File: src/rtl/instr_sequencer.sv
// Instruction sequencer: fetches 16-bit words from synchronous program memory and issues
// them to the datapath controller over the s/w start/wait handshake.
module instr_sequencer #(
  parameter logic [7:0]  START_ADDR = 8'h00,
  parameter int unsigned TIMEOUT    = 64
) (
  input  logic        clk,
  input  logic        reset,
  input  logic        go,
  input  logic        w,
  input  logic [15:0] mem_rdata,
  output logic [7:0]  mem_addr,
  output logic        mem_rd,
  output logic        s,
  output logic [15:0] instr,
  output logic [2:0]  opcode,
  output logic [1:0]  op,
  output logic [7:0]  PC,
  output logic [7:0]  icount,
  output logic        busy,
  output logic        halted,
  output logic        err
);

  typedef enum logic [3:0] {
    StIdle, StFetch, StCapture, StHold, StIssue, StAck, StDone, StHalted, StError
  } state_e;

  // Timer value whose increment would reach TIMEOUT.
  localparam logic [7:0] TimerLast = 8'(TIMEOUT - 1);

  state_e      state_q, state_d;
  logic [7:0]  pc_q, pc_d;
  logic [15:0] instr_q, instr_d;
  logic [7:0]  icount_q, icount_d;
  logic [7:0]  timer_q, timer_d;

  always_comb begin
    state_d  = state_q;
    pc_d     = pc_q;
    instr_d  = instr_q;
    icount_d = icount_q;
    timer_d  = timer_q;
    unique case (state_q)
      StIdle, StHalted, StError: begin
        if (go) begin
          state_d  = StFetch;
          pc_d     = START_ADDR;
          icount_d = 8'd0;
          timer_d  = 8'd0;
        end
      end
      StFetch: begin
        timer_d = 8'd0;
        state_d = StCapture;
      end
      StCapture: begin
        instr_d = mem_rdata;
        if (mem_rdata[15:13] == 3'b111) begin
          state_d = StHalted;
        end else if (w) begin
          state_d = StIssue;
        end else begin
          state_d = StHold;
        end
      end
      StHold: begin
        timer_d = timer_q + 8'd1;
        if (w) begin
          state_d = StIssue;
        end else if (timer_q == TimerLast) begin
          state_d = StError;
        end
      end
      StIssue: begin
        timer_d = 8'd0;
        state_d = StAck;
      end
      StAck: begin
        timer_d = timer_q + 8'd1;
        if (!w) begin
          state_d = StDone;
        end else if (timer_q == TimerLast) begin
          state_d = StError;
        end
      end
      StDone: begin
        timer_d = timer_q + 8'd1;
        if (w) begin
          pc_d     = pc_q + 8'd1;
          icount_d = icount_q + 8'd1;
          state_d  = StFetch;
        end else if (timer_q == TimerLast) begin
          state_d = StError;
        end
      end
      default: state_d = StIdle;
    endcase
  end

  always_ff @(posedge clk) begin
    if (reset) begin
      state_q  <= StIdle;
      pc_q     <= START_ADDR;
      instr_q  <= 16'h0000;
      icount_q <= 8'd0;
      timer_q  <= 8'd0;
    end else begin
      state_q  <= state_d;
      pc_q     <= pc_d;
      instr_q  <= instr_d;
      icount_q <= icount_d;
      timer_q  <= timer_d;
    end
  end

  // Everything but opcode/op decodes from registers, so s never depends on w combinationally.
  assign mem_addr = pc_q;
  assign PC       = pc_q;
  assign instr    = instr_q;
  assign icount   = icount_q;
  assign opcode   = instr_q[15:13];
  assign op       = instr_q[12:11];
  assign mem_rd   = (state_q == StFetch);
  assign s        = (state_q == StIssue);
  assign halted   = (state_q == StHalted);
  assign err      = (state_q == StError);
  assign busy     = !((state_q == StIdle) || (state_q == StHalted) || (state_q == StError));

endmodule

File: config.mk
export PLATFORM = asap7
export DESIGN_NAME = instr_sequencer
export DESIGN_NICKNAME = d
export VERILOG_FILES = /design/src/rtl/instr_sequencer.sv
export SDC_FILE = /design/constraint.sdc
export NUM_CORES = 1
export LEC_CHECK = 0
export BUFFER_PORTS_ARGS = -buffer_cell BUFx2_ASAP7_75t_R
export CAP_MARGIN = 40
export CORE_MARGIN = 1
export CORE_UTILIZATION = 49
export CORNER = BC
export CTS_CLUSTER_SIZE = 10
export DETAILED_ROUTE_END_ITERATION = 8
export GPL_TIMING_DRIVEN = 0
export HOLD_SLACK_MARGIN = 5.0
export MAX_ROUTING_LAYER = M5
export PLACE_DENSITY = 0.78
export SYNTH_ARGS = -nofsm -noshare
export SYNTH_HDL_FRONTEND = slang
export SYNTH_SLANG_ARGS = --single-unit
File: constraint.sdc
# times in ps, capacitances in fF
create_clock -name clk -period 190 [get_ports clk]
set_input_delay 28.5 -clock clk [delete_from_list [all_inputs] [get_ports clk]]
set_output_delay 28.5 -clock clk [all_outputs]
set_load 1 [all_outputs]
==> results.md, run 1 <==
* FP Rows at 32
* DRT Wirelength at 772 um
* Status: finished, violations left
* Syn_area_per_cell at 0.1188 sq um
* Largest net degree at the start of global routing at 13
* First-pass GRT wire length at 1247 um
* Synth Instances at 314
* Gpl congestion at 0.5488
* Via density at 6.252
* Root Buffer: BUFx2
* Critical Path End Type: flop
* Synth top area cells: DFFHQNx1 (34%), NAND2x1 (6.6%), OA21x2 (5.7%)
* Final Non-Filler Cells at 484
* Instance area at placement at 44.13 sq um
* Worst slew pin tran at 45.42 ps
* Number of remaining DRC errors at 0
* Layout cell share with drive strength beyond 1 at 49.52%
* Final Core Density at 64.64%
* Final-report hold violation count at 0
* Relative slew slack at 85.81%
* Peak VDD IR at 0.008493 V
* Worst hold path class: in2reg
* Max Freq at 4918 MHz
* Worst skew pair latency at 40 ps
* Area leader, netlist: DFFHQNx1
* Top post-synthesis cells by count: INVx1 (48), DFFHQNx1 (44), NAND2x1 (28)
* Largest family of logic cells by synthesized area: compound AO/OA/AOI/OAI gates
* Placeable Area at 75.12 sq um
* Kind of critical path: reg2reg
* Final Cell Area at 48.55 sq um
* Xor/xnor share of the synthesized area at 1.719%
* Filler instances at 408
* Cell area power density at 35,610 nW/um^2
* Die Area at 115.0 sq um
* GRT Total Usage at 10.85%
* Hold Path Depth at 2
* Slew Limit Fails at 0
* Cells after DPL at 446
* Cell depth of the worst flop-to-flop path at 7
* Setup Skew at 3.388 ps
* Syn Nets at 334
* Initial DRC count at 77
* #FFs+latches synth at 44
* Hold endpoint: instr[6]$_SDFFE_PP0P_
* Adder-Cell Fraction of Synth Area at 0%
* Count leader, synth: INVx1
* Total leakage power at 32.94 nW
* IO Pins at 70
* Vias in the first global route at 2,808
* N_diodes at 0
* Crit share post-route at 107.0%
* CTS tree: done
* Post-synth top area share at 34.39%
* Final ANT Viol Nets at 0
* Sequential area share after synthesis at 34.39%
* Final Net Count at 439
* Async set or reset register ratio after synthesis at 0%
* Unrepaired setup endpoints after global routing: yes
* Area of the multi-input gates at 19.58 sq um
* Simple-gate share of the synthesized area at 23.52%
* Reg2reg setup slack at -13 ps
* Initial core utilization at 49.67%
* Routed vias at 3,026
* Ys flop type: DFFHQNx1
* HPWL after DPL at 559.4 um
* Finish-stage setup viols at 20
* Startpoint types: flop
* Failing checks: negative setup slack
* H-tree levels at 2
* I/O Buffers at 68
* Wire length per cell at 1.595 um
* Reg2reg start: state_q[0]$_SDFFE_PP0P_
* Final Critical Period at 203.3 ps
* CP required at 223 ps
* Total clock sinks at 44
* Grt total ovfl at 0
* DRT Pass-1 Iters at 4
* Synth Cell Area at 37.31 sq um
* Die Span Y at 10.73 um
* Fin Hold WS at 5.954 ps
* Reg2reg end: icount[3]$_SDFFE_PP0P_
* Number of synthesis warnings at 1
* Die span in x at 10.73 um
* Post-synthesis compound-gate area fraction at 26.89%
* Deepest clock path buffer count at 2
* Yosys cell types at 34
* Hold Startpoint: mem_rdata[6]
* Worst setup margin at -13.34 ps
* Crit Path Max Fanout at 8
* Crit path arrival time at 236 ps
* Max-capacitance violation count at 0
* CTS buffer count at 5
* Total area of sequential cells at 12.86 sq um
* Syn-to-layout area delta at 30.13%
* Setup TNS at -203.1 ps
* Worst-path clk slew at 28 ps
## flip-flops by register name, indices dropped and copies added (netlist names)
name / flops
PC: 8
icount: 8
instr: 16
state_q: 4
timer_q: 8
## cell usage in the layout (no fill, tap or decap), drive strengths merged, types with 2 or more instances in the layout
master and instances:
BUF 139, INV 48, DFFHQN 44, NAND2 28, OA21 21, AND3 21
AO21 19, OA211 18, AOI21 17, AND2 12, OR3 11, NOR2 10
OR4 7, AND4 4, AO32 4, OAI21 3, XNOR2 3, AOI221 2
## what timing repair did
item,4_1_cts,5_1_grt
gates cloned,2,0
gates resized for setup,13,22
setup buffers,8,11
setup endpoints to repair,36,30
hold endpoints to repair,0,10
hold buffers,0,10
pin swaps,5,11
## per-layer routing
metal  vias to the layer above  wire length [um]  track usage [%]
M7                           -                 0                -
M5                           0                49            4.314
M6                           0                 0                -
M4                          52                53            2.092
M3                         163               373            15.75
M1                        1255                 -                -
M2                        1556               295            18.72
## cell type report
class | instances | area share [%]
multi-input combinational | 189 | 40.33
sequential | 44 | 26.49
timing repair buffer | 99 | 16.52
buffer | 32 | 7.147
inverter | 48 | 4.384
tap | 64 | 3.844
clock buffer | 8 | 1.291
## power breakdown
part | internal, mW | switching [mW] | leakage [nW] | total, mW
registers | 0.467 | 0.0462 | 7.31 | 0.513
clock network | 0.0617 | 0.112 | 0.391 | 0.173
logic | 0.584 | 0.458 | 25.2 | 1.04
total | 1.11 | 0.616 | 32.9 | 1.73
## cell families after synthesis
| family | count (synthesis) |
|---|---|
| compound gates | 89 |
| flops | 44 |
| buf+inv | 81 |
| simple gates | 96 |
| xor+xnor | 4 |
## worst max path at each step
stage	endpoint	from	slack (ps)	cells after the start
2_1_floorplan	icount[1]$_SDFFE_PP0P_	state_q[0]$_SDFFE_PP0P_	-7	8
3_3_place_gp	icount[3]$_SDFFE_PP0P_	state_q[0]$_SDFFE_PP0P_	-16	8
3_5_place_dp	icount[1]$_SDFFE_PP0P_	state_q[0]$_SDFFE_PP0P_	-19	8
4_1_cts	busy	state_q[0]$_SDFFE_PP0P_	-14	5
5_1_grt	PC[6]$_SDFFE_PP0P_	state_q[0]$_SDFFE_PP0P_	-18	8
6_report	icount[3]$_SDFFE_PP0P_	state_q[0]$_SDFFE_PP0P_	-13	7
## per-stage QoR
stage               setup WS (ps)  power (mW)
finish                     -13.34       1.729
global route               -18.44       1.780
CTS                        -14.26       1.610
detailed placement         -18.60       1.358
global placement           -16.20       1.351
floorplan                  -7.462       1.199
## critical path: stages (launching register included)
cell and delay [ps]:
DFFHQNx1 45, INVx1 26, AO32x2 35, AO32x1 22
BUFx6f 17, BUFx3 15, AO21x1 14, AND3x2 20
No activity file was read; power rests on OpenSTA's default activity.
==> run 2, diff against run 1 <==
- CORE_UTILIZATION: 49 -> 51
- CTS_BUF_LIST: default -> BUFx4_ASAP7_75t_R BUFx8_ASAP7_75t_R
- PLACE_DENSITY: 0.78 -> 0.8
==> run 2 against run 1 <==
The run still ends with negative setup slack unresolved. Clock skew decreased by 0.45 ps. Power is 0.30% higher. Largest cell class unchanged. Wire length is 4.0% higher. Clock power is 14% higher. Largest power group unchanged. Register-to-register slack about the same. Core utilization increased by 4.1 points. Sequential power barely moved.
==> results.md, run 2 (same netlist as run 1, synthesis figures left out) <==
* Crit Path Max Fanout at 7
* H-tree levels at 2
* Worst skew pair latency at 43 ps
* M2 GRT Util at 18.08%
* Die span in x at 10.55 um
* CTS buffer count at 5
* Deepest clock path buffer count at 2
* Gpl congestion at 0.5602
* Total leakage power at 32.90 nW
* Worst-path clk slew at 19 ps
* GRT Total Usage at 11.24%
* Max reg flops at 16
* Die Area at 111.4 sq um
* CP required at 226 ps
* Worst hold path class: in2reg
* Max-capacitance violation count at 0
* Critical Path End Type: flop
* Number of remaining DRC errors at 0
* Max Freq at 4922 MHz
* Finish-stage setup viols at 17
* Cell depth of the worst flop-to-flop path at 8
* Kind of critical path: reg2reg
* DRT Wirelength at 803 um
* Reg2reg end: icount[1]$_SDFFE_PP0P_
* Worst setup margin at -13.18 ps
* Final-report hold violation count at 0
* Crit share post-route at 106.9%
* Vias in the first global route at 2,887
* Die Span Y at 10.55 um
* Design Power at 1.734 mW
* Placeable Area at 70.96 sq um
* I/O Buffers at 68
* Final Non-Filler Cells at 487
* Most common cell after layout, fill and taps aside: BUFx2
* Startpoint types: flop
* Initial core utilization at 52.58%
* Slew Limit Fails at 0
* CTS tree: done
* Relative slew slack at 85.89%
* Unrepaired setup endpoints after global routing: yes
* Reg2reg setup slack at -13 ps
* Root Buffer: BUFx4
* HPWL after DPL at 555.4 um
* Hold Path Depth at 3
* Worst slack at placement at -16.58 ps
* Syn-to-layout area delta at 30.72%
* Total area of sequential cells at 12.86 sq um
* Via density at 6.429
* Failing checks: negative setup slack
* Hold Startpoint: reset
* Total clock sinks at 44
* Area of the multi-input gates at 19.64 sq um
* Cell area power density at 35,560 nW/um^2
* Final Net Count at 444
* IO Pins at 70
* Fin Hold WS at 9.529 ps
* Reg2reg start: state_q[0]$_SDFFE_PP0P_
* Filler instances at 360
* Grt total ovfl at 0
* FP Rows at 31
* Largest net degree at the start of global routing at 14
* Cells after DPL at 444
* Most crowded layer after global routing: M2
* DRT Pass-1 Iters at 4
* Routed vias at 3,131
* First-pass GRT wire length at 1254 um
* Final Critical Period at 203.2 ps
* Hold endpoint: state_q[1]$_SDFFE_PP0P_
* M4 Usage GRT at 2.300%
* Setup Skew at 2.941 ps
* Wire length per cell at 1.649 um
* Initial DRC count at 60
* N_diodes at 0
* Crit path arrival time at 239 ps
* Layout cell share with drive strength beyond 1 at 50.59%
* Worst slew pin tran at 45.16 ps
* Peak VDD IR at 0.008514 V
* M3 Use GR at 17.24%
* Status: finished, violations left
* Final ANT Viol Nets at 0
* Most frequent cells in the layout: BUFx2 (100), INVx1 (45), DFFHQNx1 (42)
-- run 2: layout make-up --
type / instances / area share, %
Inverter: 48 / 4.395
Clock inverter: 2 / 0.2691
Buffer: 31 / 6.786
Tap cell: 62 / 3.707
Timing Repair Buffer: 105 / 16.95
Multi-Input combinational cell: 189 / 40.27
Sequential cell: 44 / 26.37
Clock buffer: 6 / 1.256
-- run 2: critical path: stages (launching register included) --
cell      delay [ps]
DFFHQNx1          45
BUFx6f            19
AND2x4            14
AO32x2            29
AO32x1            26
BUFx6f            17
BUFx12f           15
NAND2x2            7
AND3x2            20
-- run 2: routing by layer --
metal  vias up  part of all wire [%]  wire length (um)
M1        1265                     -                 -
M2        1601                    36               293
M3         211                    49               391
M4          54                   8.8                71
M5           0                   5.7                46
M6           0                     0                 0
M7           -                     0                 0
-- run 2: timing repair --
item,CTS,global route
gates cloned,2,1
hold endpoints to repair,14,2
setup buffers,7,11
endpoints found under the setup margin,29,39
gates resized for setup,11,25
hold buffers,14,2
pin swaps,6,7
-- run 2: worst max path at each step --
| stage | cells after the start | to | slack, ps | from |
|---|---|---|---|---|
| 5_1_grt | 8 | PC[6]$_SDFFE_PP0P_ | -16 | state_q[0]$_SDFFE_PP0P_ |
| 4_1_cts | 8 | PC[6]$_SDFFE_PP0P_ | -11 | state_q[0]$_SDFFE_PP0P_ |
| 3_5_place_dp | 8 | icount[1]$_SDFFE_PP0P_ | -17 | state_q[0]$_SDFFE_PP0P_ |
| 6_report | 8 | icount[1]$_SDFFE_PP0P_ | -13 | state_q[0]$_SDFFE_PP0P_ |
| 2_1_floorplan | 8 | icount[1]$_SDFFE_PP0P_ | -7 | state_q[0]$_SDFFE_PP0P_ |
| 3_3_place_gp | 8 | icount[3]$_SDFFE_PP0P_ | -17 | state_q[0]$_SDFFE_PP0P_ |
-- run 2: power breakdown --
group          total [mW]  switching [mW]  internal (mW)
sequential          0.514          0.0469          0.467
combinational        1.02           0.461          0.561
clock               0.198           0.117         0.0803
-- run 2: per-stage QoR --
| stage | area, sq um | setup TNS (ps) | util [%] |
|---|---|---|---|
| floorplan | 37.31 | -64.84 | - |
| global placement | 44.08 | -270.6 | 62.11 |
| detailed placement | 44.08 | -277.5 | 62.11 |
| CTS | 46.92 | -172.1 | 66.12 |
| global route | 48.77 | -239.9 | 68.73 |
| finish | 48.77 | -183.6 | 68.73 |
==> run 3, diff against run 2 <==
- ABC_AREA: default -> 1
- CORE_UTILIZATION: 51 -> 25
- PLACE_DENSITY: 0.8 -> default
- REMOVE_ABC_BUFFERS: default -> 1
==> run 3 against run 2 <==
The flow still finishes with violations (negative setup slack). Cell count grew 6.2%. Via count shrank 7.8%. Wire length grew 5.7%. Sequential power is 2% higher. Maximum frequency grew 4.7%. Global-route usage shrank 4.6 points. First-iteration DRC count shrank 45%. Largest power group unchanged.
==> results.md, run 3 <==
* Status: finished, violations left
* Failing checks: negative setup slack
* Layout cell share with drive strength beyond 1 at 48.94%
* Die span in x at 14.58 um
* N_diodes at 0
* Synth Cell Area at 39.56 sq um
* Critical Path End Type: primary output
* Final Non-Filler Cells at 517
* Area leader, netlist: DFFHQNx1
* Reg2reg end: PC[2]$_SDFFE_PP0P_
* Unrepaired setup endpoints after global routing: yes
* Grt total ovfl at 0
* Max Freq at 5152 MHz
* Startpoint types: flop
* Cell depth of the worst flop-to-flop path at 8
* Post-synth top area share at 32.44%
* Kind of critical path: reg2out
* Most frequent cells in the layout: BUFx2 (69), INVx1 (50), OA21x2 (43)
* CP required at 162 ps
* Final Net Count at 444
* Final ANT Viol Nets at 0
* Yosys cell types at 23
* Peak VDD IR at 0.006617 V
* Largest net degree at the start of global routing at 26
* Reg2reg start: state_q[0]$_SDFFE_PP0P_
* Wire length per cell at 1.642 um
* Most common cell after layout, fill and taps aside: BUFx2
* DRT Pass-1 Iters at 3
* CTS buffer count at 5
* Total leakage power at 33.70 nW
* Max-capacitance violation count at 0
* Async set or reset register ratio after synthesis at 0%
* Worst skew pair latency at 43 ps
* Die Area at 212.5 sq um
* Setup Skew at 2.488 ps
* Sequential area share after synthesis at 32.44%
* FP Rows at 46
* First-pass GRT wire length at 1390 um
* Slew Limit Fails at 0
* Die Span Y at 14.58 um
* Count leader, synth: INVx1
* Crit Path Max Fanout at 6
* Worst-path clk slew at 20 ps
* IO Pins at 70
* Hold Path Depth at 3
* Root Buffer: BUFx4
* Crit path arrival time at 166 ps
* Worst slew pin tran at 147.7 ps
* I/O Buffers at 69
* Initial DRC count at 33
* Worst hold path class: in2reg
* Synth top area cells: DFFHQNx1 (32%), OA21x2 (11%), NAND2x1 (9.3%)
* Relative slew slack at 53.83%
* Number of synthesis warnings at 1
* Synth Instances at 334
* Worst setup margin at -4.108 ps
* H-tree levels at 2
* HPWL after DPL at 603.9 um
* Final-report hold violation count at 0
* Vias in the first global route at 2,944
* #FFs+latches synth at 44
* Cell area power density at 39,010 nW/um^2
* Placeable Area at 155.6 sq um
* Reg2reg setup slack at -4 ps
* Final Critical Period at 194.1 ps
* Final Core Density at 32.88%
* Total clock sinks at 44
* Deepest clock path buffer count at 2
* Syn-to-layout area delta at 29.34%
* DRT Wirelength at 849 um
* Via density at 5.584
* Hold Startpoint: mem_rdata[3]
* Number of remaining DRC errors at 0
* CTS tree: done
* Finish-stage setup viols at 10
* Top post-synthesis cells by count: INVx1 (50), DFFHQNx1 (44), OA21x2 (43)
* Cells after DPL at 470
* Routed vias at 2,887
* GRT Total Usage at 6.639%
* Hold endpoint: instr[3]$_SDFFE_PP0P_
* Initial core utilization at 25.42%
* Ys flop type: DFFHQNx1
* Syn_area_per_cell at 0.1184 sq um
* Crit share post-route at 102.2%
* Gpl congestion at 0.5730
* Max reg flops at 16
run 3: cell count changes after synthesis, moves of 8 or more:
cell     previous run  this run
NOR2x1              9        38
OA21x2             21        43
OA211x2            18         0
NAND2x1            28        42
AND3x1             18         6
AO21x1             19         8
OR3x1              11         0
NAND3x1             0         9
OAI21x1             3        11
run 3: power by group:
| part | total (mW) | internal, mW | switching (mW) | leakage, nW |
|---|---|---|---|---|
| registers | 0.524 | 0.479 | 0.0452 | 7.39 |
| logic | 1.24 | 0.569 | 0.667 | 25.6 |
| clock network | 0.235 | 0.113 | 0.122 | 0.734 |
| total | 2.00 | 1.16 | 0.835 | 33.7 |
run 3: per-stage QoR:
step | hold slack [ps] | TNS [ps] | instance area [sq um] | power [mW] | setup WS, ps
3_5_place_dp | 36.35 | -1772 | 44.96 | 1.418 | -67.12
3_3_place_gp | 36.07 | -1744 | 44.96 | 1.411 | -67.42
2_1_floorplan | 23.23 | -646.7 | 37.25 | 1.236 | -30.78
6_report | 8.674 | -15.30 | 51.16 | 1.996 | -4.108
5_1_grt | 6.954 | -168.8 | 51.16 | 2.066 | -10.82
4_1_cts | 7.730 | -9.316 | 50.39 | 1.943 | -4.964
run 3: how the worst max path moves through the flow:
stage	to	from	slack (ps)
after floorplan	state_q[0]$_SDFFE_PP0P_	state_q[0]$_SDFFE_PP0P_	-31
after global placement	state_q[0]$_SDFFE_PP0P_	state_q[0]$_SDFFE_PP0P_	-67
after detailed placement	state_q[0]$_SDFFE_PP0P_	state_q[0]$_SDFFE_PP0P_	-67
after CTS	busy	state_q[1]$_SDFFE_PP0P_	-5
after global routing	icount[1]$_SDFFE_PP0P_	state_q[0]$_SDFFE_PP0P_	-11
final	busy	state_q[2]$_SDFFE_PP0P_	-4
run 3: logic make-up after synthesis:
group                     after synthesis  synth area share (%)
and+or+nand+nor                       118                 30.74
AOI/OAI and AO/OA                      86                 23.18
buffers and inverters                  84                 12.83
DFF                                    44                 32.44
xor gates and xnor gates                2                0.8109
run 3: cell type report:
| type | instances | area [sq um] |
|---|---|---|
| Fill cell | 742 | 104.4 |
| Multi-Input combinational cell | 206 | 22.61 |
| Sequential cell | 44 | 12.89 |
| Timing Repair Buffer | 108 | 9.229 |
| Inverter | 59 | 2.814 |
| Tap cell | 92 | 2.683 |
| Clock buffer | 7 | 0.8602 |
| Clock inverter | 1 | 0.07290 |
run 3: critical path, stage by stage, from the launching register on:
cell	delay, ps
DFFHQNx2	60
INVx2	14
NAND2x2	10
NOR2x2	13
NOR2x2	10
BUFx3	14
run 3: metal layers:
layer | vias up | wire (um) | track usage (%)
M1 | 1199 | - | -
M2 | 1523 | 319 | 10.47
M3 | 121 | 425 | 10.69
M4 | 44 | 62 | 1.870
M5 | 0 | 41 | 1.734
M6 | 0 | 0 | -
M7 | - | 0 | -
run 3: repair_timing:
| item | CTS | global route |
|---|---|---|
| pin swaps | 16 | 7 |
| hold buffers | 2 | 0 |
| resized for setup | 22 | 6 |
| hold endpoints to repair | 3 | 0 |
| gates cloned | 1 | 0 |
| endpoints found under the setup margin | 49 | 30 |
| setup buffers | 32 | 4 |
